$ cat src/rtl/parity_frame_checker_accum.sv
// Data-bit accumulator: places each accepted bit at its LSB-first position and
// keeps a running even/odd toggle of the ones seen in the current frame.
module parity_accum #(
  parameter  int NDATA = 8,
  localparam int IDXW  = (NDATA > 1) ? $clog2(NDATA) : 1
) (
  input  logic             clk_2,
  input  logic             reset,
  input  logic             clr,
  input  logic             en,
  input  logic             in_bit,
  output logic [NDATA-1:0] shift_reg,
  output logic [IDXW-1:0]  bit_idx,
  output logic             even_now,
  output logic             last_bit
);

  assign last_bit = en && (bit_idx == IDXW'(NDATA - 1));

  always_ff @(posedge clk_2) begin
    if (reset || clr) begin
      shift_reg <= '0;
      bit_idx   <= '0;
      even_now  <= 1'b1;
    end else if (en) begin
      shift_reg[bit_idx] <= in_bit;
      bit_idx            <= bit_idx + IDXW'(1);
      if (in_bit)
        even_now <= ~even_now;
    end
  end

endmodule

$ cat config.mk
export PLATFORM = asap7
export DESIGN_NAME = parity_accum
export DESIGN_NICKNAME = d
export VERILOG_FILES = /design/src/rtl/parity_frame_checker_accum.sv
export SDC_FILE = /design/constraint.sdc
export NUM_CORES = 1
export LEC_CHECK = 0
export BUFFER_PORTS_ARGS = -buffer_cell BUFx3_ASAP7_75t_R
export CAP_MARGIN = 20
export CELL_PAD_IN_SITES_DETAIL_PLACEMENT = 2
export CELL_PAD_IN_SITES_GLOBAL_PLACEMENT = 2
export CORE_MARGIN = 1.2
export CORE_UTILIZATION = 33
export CORNER = BC
export DETAILED_ROUTE_END_ITERATION = 12
export PLACE_DENSITY = 0.79
export SYNTH_ARGS = -nofsm -noshare
export SYNTH_HDL_FRONTEND = slang
export SYNTH_SLANG_ARGS = --single-unit
$ cat constraint.sdc
# times in ps, capacitances in fF
create_clock -name clk_2 -period 170 [get_ports clk_2]
set_clock_uncertainty 10 [all_clocks]
set_input_delay 8.5 -clock clk_2 [delete_from_list [all_inputs] [get_ports clk_2]]
set_output_delay 8.5 -clock clk_2 [all_outputs]
set_load 0.5 [all_outputs]
# Word-level counts from Yosys, hierarchy flattened
# Index checks and enable logic that the tools add are counted.
[totals] input_bits=5 output_inout_bits=13 reg_bits=12
[classes] n_reduce_logical=4 eq_ne=1 bitwise_logic=1 magnitude_cmp=2 n_addsub=1 n_mux=3
[op_table] operator="$bwmux W8" count=1
[op_table] operator="$lt A3 B4 Y1 const B" count=1
[op_table] operator="$add A3 B1 Y3 const B" count=1
[op_table] operator="$demux W1 S3" count=1
[op_table] operator="$eq A3 B3 Y1 const B" count=1
[op_table] operator="$ge A3 B1 Y1 const B" count=1
[op_table] operator="$logic_and A1 B1 Y1" count=2
[op_table] operator="$reduce_and A2 Y1" count=1
[op_table] operator="$logic_or A1 B1 Y1" count=1
[op_table] operator="$mux W1" count=1
[op_table] operator="$not A1 Y1" count=1

# Depth between registers and ports, before layout
# Gate-level depths: netlist of run 1.
[depth] depth_word=5 ltp_mapped=4

# Worst setup path before layout of run 1
# Ideal clock, no wire load.
[synth_path] kind="flip-flop to flip-flop" from="register bit_idx[0]" to="register shift_reg[6]" required_time_ps=149.9 stages_incl_launch_ff=5 n_path_buf=1 synth_period_minus_slack_ps=141.1 arrival_ps=121.0 path_slack_ps=28.9 path_cell_list="DFFHQNx1 -> BUFx6f -> INVx8 -> OR5x1 -> OA211x2"
[synth_between] elab_chain_cells=5
[synth_lines] item="from (decl)" line_no="13" rtl="output logic [IDXW-1:0] bit_idx,"
[synth_lines] item="from (signal assigned)" line_no="27" rtl="bit_idx <= bit_idx + IDXW'(1);"
[synth_lines] item="$lt A3 B4 Y1 (implied by the code) or $ge A3 B1 Y1 (tied branches)" line_no="26" rtl="shift_reg[bit_idx] <= in_bit;"
[synth_lines] item="$logic_and A1 B1 Y1 (implied by the code)" line_no="26"
[synth_lines] item="$mux W1 (implied by the code)" line_no="26"
[synth_lines] item="$demux W1 S3 *" line_no="26"
[synth_lines] item="$bwmux W8 *" line_no="26"
[synth_lines] item="to (signal, indexed assignment)" line_no="26"
[synth_lines] item="to (decl)" line_no="12" rtl="output logic [NDATA-1:0] shift_reg,"
# Mark *: on every way between the ends. The rest lies on a longest branch, timed or not.
# A chain may end at the register's enable or synchronous reset.

# Final worst setup path of run 1
[layout_path] from="register bit_idx[2]" to="output port last_bit"
[layout_between] elab_chain_cells=2
[layout_lines] item="$eq A3 B3 Y1" line_no="18" rtl="assign last_bit = en && (bit_idx == IDXW'(NDATA - 1));"
[layout_lines] item="$logic_and A1 B1 Y1" line_no="18"
[layout_lines] item="to (decl)" line_no="15" rtl="output logic last_bit"
# Every way passes these cells.

==> metrics, run 1 <==
outcome finished, final reports clean; cells after synthesis 69; CTS buffer count 3; Post-Syn Area per Cell 0.133 sq um; final antenna-violating net count 0; CP endpoint kind output port; register area share after synthesis 0.382; RSZ-0062 raised after global routing false; Slew HR 0.817; clk root buf BUFx2; fill count between 150 and 200; worst-skew pair later-pin latency about 31 ps; clock period minus worst slack 163 ps; initial DRC count 19; Worst Path Arrival 145 ps; register area 3.51 sq um; grt total ovfl 0; R2R Setup Slk around 18 ps; maximum clock path buffer count 2; top cells by area, synth DFFHQNx1 (38%), OA211x2 (10%), AND4x2 (7.6%); Ant. Diodes 0; IO Port Bufs 17; layout cell share with drive strength beyond 1 0.576; DRC viols 0; Setup TNS 0 ps; Final period util 0.961; Routed WL between 150 and 200 um; synthesized area 9.17 sq um; hold_sp clr; gpl congestion around 0.45; row count 18; Fin. Hold Viols 0; Worst EP required between 150 and 200 ps; hpwl dp ~150 um; hold path depth 3; area of the multi-input gates slightly above 4 sq um; Leak between 8 and 9 nW; Worst Hold Class in2reg; wl on M2 89 um; clk sinks 12; Net Count, Synth 74; fmax slightly above 6000 MHz; Die X 7.67 um; Yosys top cell area share 0.382; Crit Path Max Fanout 10; first-pass GRT wire length ~320 um; die height approximately 7.7 um; number of detailed-route iterations in the first pass 2; final setup vio count 0; Worst-path clk slew 18 ps; area delta synth->final 31.0%; maxcap violations 0; CTS tree built; register bit total from synthesis 12; FF-to-FF path depth 4; H-tree depth 1; terminus of the critical flop-to-flop path shift_reg[6]; WL M3 just under 90 um; Max IR drop VDD between 6 and 7 mV; starting density of the core 0.364; I/O pins 18; Vias just under 700; Yosys cell types 20; Post-CTS Setup Bufs 0; largest net degree at the start of global routing 17; Total Power 0.210 mW; vias in the first global route ~720; Core ar. 25.2 sq um; critical setup path kind reg2out; final slew viol count 0; max reg flops 8; DIE AREA roughly 60 sq um; Nets 98; Via-to-Cell Ratio around 5.4; pwr dens ~18000 nW/um^2; WL/cell about 1.5 um; Tightest Pin Transition between 50 and 60 ps; Worst Hold Path EP bit_idx[1]; CP startpoint kind flip-flop; Synth area leader DFFHQNx1; WL M4 ~10 um; r2r startpoint bit_idx[0]; total track usage 0.0421; Synth Warn # 1
==> power by group <==
part           switching, mW  leakage (nW)  internal [mW]
Combinational         0.0138          5.95         0.0118
Clock                 0.0381         0.217         0.0379
Sequential           0.00105          1.98          0.108
Total                 0.0529          8.15          0.157
==> cell usage in the layout, fill, tap and decap left out, drive strengths merged <==
cell type	n
OA21	3
DFFHQN	12
BUF	30
OR4	4
AOI21	2
NOR2	2
OA211	8
AND4	6
OR5	4
INV	13
AO21	1
NAND2	2
OAI21	1
AND3	4
==> layer usage <==
layer	part of all wire	GRT usage	up-vias
M7	0	0	-
M6	0	0	0
M5	0.021	0.0152	0
M4	0.052	0.0183	6
M3	0.46	0.0805	24
M2	0.46	0.0913	374
M1	-	-	291
==> critical path, stage by stage (launching register included) <==
cell	delay [ps]
DFFHQNx2	60
INVx2	18
AND3x4	23
BUFx3	12
==> cell type report <==
class	count	area share
multi-input cells	37	0.343
repair buffers	26	0.183
clock buffers	4	0.0279
well taps	36	0.0874
inverters	13	0.0655
flip-flops and latches	12	0.292
==> synth_stat cells, drive strengths merged <==
master	instances
INV	13
DFFHQN	12
OA211	8
BUF	7
AND4	6
AND3	4
OR4	4
OR5	4
OA21	3
AOI21	2
NAND2	2
NOR2	2
AO21	1
OAI21	1
==> repair_timing <==
item / 4_1_cts / 5_1_grt
gates resized for setup: 1 / 0
endpoints found under the hold margin: 3 / 0
endpoints found under the setup margin: 1 / 0
hold buffers: 5 / 0
==> cells by family (layout without fill, tap and decap cells) <==
kind of cell | Yosys count | in the layout | share of synthesized area
and+or+nand+nor | 22 | 22 | 0.267
DFF | 12 | 12 | 0.382
AOI/OAI and AO/OA | 15 | 15 | 0.183
buffers and inverters | 20 | 43 | 0.169
==> metrics by stage <==
step | worst slack, ps | instances | utilization | hold slack [ps] | cell area (sq um)
after detailed placement | 12.5 | 119 | 0.448 | 20.9 | 11.3
after CTS | 6.39 | 128 | 0.477 | 4.40 | 12.0
after floorplan | 28.9 | 69 | - | 17.6 | 9.17
after global routing | 3.52 | 128 | 0.477 | 5.86 | 12.0
final | 6.63 | 128 | 0.477 | 5.05 | 12.0
after global placement | 15.2 | 119 | 0.448 | 20.2 | 11.3
==> how the worst max path moves through the flow <==
| stage | from | end | slack (ps) | cells after the start |
|---|---|---|---|---|
| detailed placement | bit_idx[0] | shift_reg[4] | 13 | 4 |
| floorplan | bit_idx[0] | shift_reg[6] | 29 | 4 |
| global placement | bit_idx[0] | shift_reg[6] | 15 | 4 |
| global route | bit_idx[0] | last_bit | 4 | 3 |
| CTS | bit_idx[2] | last_bit | 6 | 3 |
| finish | bit_idx[2] | last_bit | 7 | 3 |
Note: power is estimated with default switching activity, not from simulation.
==> inputs of run 2 (changes only) <==
MAX_ROUTING_LAYER = M5   (was default)
==> metrics, run 2 (synthesis results as in run 1) <==
outcome finished, final reports clean; total track usage 0.0559 (+0.0138); most frequent cells in the layout BUFx3 (21), DFFHQNx1 (11), INVx1 (10); Nets 98 (unchanged); H-tree depth 1 (unchanged); RSZ-0062 raised after global routing false; Ant. Diodes 0 (unchanged); Final period util 0.957 (-0.00358); WL/cell 1.55 um (+2.6%); Routed WL 199 um (+2.6%); Fin. Hold Viols 0 (unchanged); Die X 7.67 um (unchanged); Post-CTS Setup Bufs 0 (unchanged); Worst Path Arrival 144 ps (about the same); crit-path max cell delay 60 ps (about the same); Net Switching 0.0543 mW (+2.6%); DIE AREA 58.8 sq um (unchanged); Sw Ratio 0.256 (+0.00493); WP buf/inv 2 (unchanged); clock power share 0.364 (+0.003); final slew viol count 0 (unchanged); Logic pwr share 0.122 (about the same); Setup TNS 0 ps (unchanged); CTS tree built; vias in the first global route 713 (-0.83%); largest net degree at the start of global routing 17 (unchanged); register area 3.51 sq um (unchanged); Seq pwr share 0.514 (-0.003); Internal 0.157 mW (about the same); Worst-path clk slew 19 ps (about the same); cell chain of the critical path INVx2 > AND3x4 > BUFx3; final setup vio count 0 (unchanged); Max IR drop VDD 5.58 mV (-10%); IO Port Bufs 17 (unchanged); clock period minus worst slack 163 ps (-0.608 ps); CP endpoint kind output port; Leak 8.15 nW (unchanged); max reg flops 8 (unchanged); maximum clock path buffer count 2 (unchanged); CP startpoint kind flip-flop; row count 18 (unchanged); die height 7.67 um (unchanged); initial DRC count 6 (-13); Slew HR 0.818 (+0.00108); fill count 176 (-1.1%); final antenna-violating net count 0 (unchanged); WHS 4.79 ps (-0.259 ps); pwr dens 17600 nW/um^2 (+0.66%); area of the multi-input gates 4.13 sq um (unchanged); Via-to-Cell Ratio 5.70 (+5.0%); worst-skew pair later-pin latency 31 ps (about the same); starting density of the core 0.364 (unchanged); Core ar. 25.2 sq um (unchanged); Top Family by Delay on Critical Path flip-flops; Slowest cell on crit path DFFHQNx2; grt total ovfl 0 (unchanged); critical setup path kind reg2out; r2r startpoint bit_idx[0]; Worst Hold Class in2reg; I/O pins 18 (unchanged); CTS buffer count 3 (unchanged); Vias 730 (+5.0%); Tightest Pin Transition 58.2 ps (-0.344 ps); first-pass GRT wire length 319 um (+0.31%); hold_sp clr; clk root buf BUFx2; Worst setup startpoint bit_idx[2]; hpwl dp 145 um (unchanged); area delta synth->final 31.0% (unchanged); Worst EP required 152 ps (about the same); clk sinks 12 (unchanged); layout cell share with drive strength beyond 1 0.576 (unchanged); DRC viols 0 (unchanged); number of detailed-route iterations in the first pass 2 (unchanged); gpl congestion 0.466 (+3.4%); Crit Path Max Fanout 10 (unchanged); commonest non-fill, non-tap cell in the layout BUFx3; maxcap violations 0 (unchanged); fmax 6140 MHz (+0.37%)
[run 2: repair_timing]
item / in CTS / in global routing
hold endpoints to repair: 4 / 0
endpoints found under the setup margin: 0 / 1
hold buffers: 5 / 0
gates resized for setup: 0 / 1
[run 2: cell type report]
class | count | share of cell area
inverter | 13 | 0.0655
sequential | 12 | 0.292
clock buffer | 4 | 0.0279
tap | 36 | 0.0874
timing repair buffer | 26 | 0.183
multi-input combinational | 37 | 0.343
[run 2: path summary, 6_finish.rpt]
path / end / slack, ps / depth (start not counted)
worst max-delay path: last_bit / 7 / 3
worst min-delay path: bit_idx[1] / 5 / 3
worst max register to register: shift_reg[6] / 18 / 4
worst min register to register: shift_reg[5] / 42 / 2
[run 2: power groups by stage]
stage | logic, mW | registers, mW | clock network, mW
floorplan | 0.0200 | 0.112 | 0
global placement | 0.0234 | 0.113 | 0
detailed placement | 0.0235 | 0.113 | 0
CTS | 0.0257 | 0.109 | 0.0786
global route | 0.0269 | 0.109 | 0.0810
finish | 0.0258 | 0.109 | 0.0772
[run 2: per-layer routing]
layer | vias to the layer above | routed length (um) | track usage | part of all wire
M1 | 291 | - | - | -
M2 | 409 | 92 | 0.0964 | 0.46
M3 | 22 | 90 | 0.0794 | 0.45
M4 | 8 | 10 | 0.0148 | 0.050
M5 | 0 | 6 | 0.0195 | 0.030
M6 | 0 | 0 | - | 0
M7 | - | 0 | - | 0
[run 2: per-stage QoR]
step           instances  utilization  total power, mW  instance area, sq um  worst slack (ps)
5_1_grt              128        0.477            0.217                  12.0              3.15
4_1_cts              128        0.476            0.213                  12.0            0.0789
2_1_floorplan         69            -            0.133                  9.17              28.9
6_report             128        0.477            0.212                  12.0              7.24
3_5_place_dp         119        0.448            0.136                  11.3              13.5
3_3_place_gp         119        0.448            0.136                  11.3              15.1
[run 2: worst min-delay path, cell delays in order]
cell and delay, ps:
BUFx3 9, NOR2x1 22, AND3x1 19
==> inputs of run 3 (changes only) <==
CORE_MARGIN = 1   (was 1.2)
GPL_ROUTABILITY_DRIVEN = 0   (was default)
REMOVE_ABC_BUFFERS = 1   (was default)
==> metrics, run 3 (synthesis results as in run 1) <==
hold_sp clr; number of detailed-route iterations in the first pass 3 (+1); final antenna-violating net count 0 (unchanged); Tightest Pin Transition 56.0 ps (-2.17 ps); IO Port Bufs 17 (unchanged); final setup vio count 0 (unchanged); wl on M2 72 um (-22%); fill count 178 (+1.1%); Max IR drop VDD 4.96 mV (-11%); Sw Ratio 0.254 (-0.00204); RSZ-0062 raised after global routing false; CTS buffer count 3 (unchanged); CTS tree built; clk sinks 12 (unchanged); DRC viols 0 (unchanged); most frequent cells in the layout BUFx3 (19), DFFHQNx1 (11), INVx1 (10); Setup TNS 0 ps (unchanged); largest net degree at the start of global routing 17 (unchanged); grt total ovfl 0 (unchanged); die height 7.27 um (-5.2%); commonest non-fill, non-tap cell in the layout BUFx3; row count 19 (+1); clock power share 0.300 (-0.064); Worst-path clk slew 16 ps (-3 ps); Logic pwr share 0.136 (+0.014); Crit Path Max Fanout 10 (unchanged); FF-to-FF path depth 4 (unchanged); Via-to-Cell Ratio 5.41 (-5.1%); maxcap violations 0 (unchanged); Leak 7.96 nW (-2.3%); Nets 96 (-2.0%); layout cell share with drive strength beyond 1 0.573 (-0.00305); Worst Hold Class in2reg; Routed WL 192 um (-3.5%); Fin. Hold Viols 1 (+1); Worst Hold Path EP even_now; terminus of the critical flop-to-flop path shift_reg[5]; Core ar. 26.9 sq um (+6.7%); R2R Setup Slk 18 ps (about the same); CP endpoint kind output port; maximum clock path buffer count 2 (unchanged); Vias 687 (-5.9%); total track usage 0.0674 (+0.0115); max reg flops 8 (unchanged); critical setup path kind reg2out; hold path depth 3 (unchanged); vias in the first global route 766 (+7.4%); Final period util 0.939 (-0.0184); DIE AREA 52.9 sq um (-10%); clk root buf BUFx2; Ant. Diodes 0 (unchanged); WL/cell 1.51 um (-2.8%); Worst EP required 152 ps (about the same); WL M3 95 um (+5.6%); I/O pins 18 (unchanged); outcome complete, but fails checks; register area 3.51 sq um (unchanged); Internal 0.144 mW (-8.7%); Post-CTS Setup Bufs 0 (unchanged); violated checks hold timing; Worst Path Arrival 141 ps (-3 ps); hpwl dp 147 um (+1.4%); pwr dens 16200 nW/um^2 (-8.1%); clock period minus worst slack 160 ps (-3.12 ps); initial DRC count 16 (+10); fmax 6260 MHz (+2.0%); r2r startpoint bit_idx[1]; Net Switching 0.0490 mW (-9.6%); CP startpoint kind flip-flop; first-pass GRT wire length 338 um (+6.0%); worst-skew pair later-pin latency 29 ps (about the same); H-tree depth 1 (unchanged); Seq pwr share 0.564 (+0.050); final slew viol count 0 (unchanged); Die X 7.27 um (-5.2%); WHS -0.864 ps (-5.66 ps); area delta synth->final 29.9%; Slew HR 0.825 (+0.00677); starting density of the core 0.341 (-0.0227); area of the multi-input gates 4.18 sq um (+1.4%); highest routing layer actually used M5; WL M4 17 um (+70%)
[run 3: cell count changes in the layout (fill, tap and decap cells not counted), sizes merged]
cell  change
BUF       -3
[run 3: worst max-delay path, stage by stage, from the launching register on]
cell and delay (ps):
DFFHQNx2 59, INVx2 18, AND3x4 22, BUFx3 12
[run 3: repair_timing]
action	CTS	global route
hold buffers	4	0
endpoints found under the setup margin	0	1
gates resized for setup	0	2
endpoints found under the hold margin	3	0
[run 3: cell type report]
cell class,instances,area share
Sequential cell,12,0.295
Timing Repair Buffer,24,0.176
Multi-Input combinational cell,37,0.351
Inverter,13,0.0661
Clock buffer,3,0.0184
Tap cell,38,0.0930
[run 3: through the flow]
step / cell area, sq um / power (mW) / setup WS, ps / instances / utilization
final: 11.9 / 0.193 / 10.4 / 127 / 0.443
after global routing: 11.9 / 0.198 / 4.53 / 127 / 0.443
after CTS: 11.8 / 0.194 / 2.16 / 127 / 0.441
after detailed placement: 11.3 / 0.137 / 17.5 / 120 / 0.422
after global placement: 11.3 / 0.137 / 19.1 / 120 / 0.422
after floorplan: 8.41 / 0.125 / 2.73 / 62 / -
[run 3: per-layer routing]
| layer | vias to the layer above | global-route usage |
|---|---|---|
| M7 | - | - |
| M6 | 0 | - |
| M5 | 0 | 0.0224 |
| M4 | 9 | 0.0301 |
| M3 | 26 | 0.102 |
| M2 | 366 | 0.100 |
| M1 | 286 | - |
[run 3: power by group through the flow]
| stage | clock (mW) | sequential, mW | combinational, mW |
|---|---|---|---|
| 2_1_floorplan | 0 | 0.114 | 0.0106 |
| 3_3_place_gp | 0 | 0.112 | 0.0242 |
| 3_5_place_dp | 0 | 0.112 | 0.0246 |
| 4_1_cts | 0.0586 | 0.109 | 0.0264 |
| 5_1_grt | 0.0615 | 0.109 | 0.0279 |
| 6_report | 0.0578 | 0.109 | 0.0263 |
[run 3: worst max path at each step]
stage | from | to | slack [ps] | cells after the start
4_1_cts | bit_idx[0] | last_bit | 2 | 4
5_1_grt | bit_idx[2] | last_bit | 5 | 3
3_3_place_gp | bit_idx[1] | shift_reg[4] | 19 | 4
2_1_floorplan | bit_idx[0] | shift_reg[7] | 3 | 3
6_report | bit_idx[2] | last_bit | 10 | 3
3_5_place_dp | bit_idx[1] | shift_reg[5] | 18 | 4
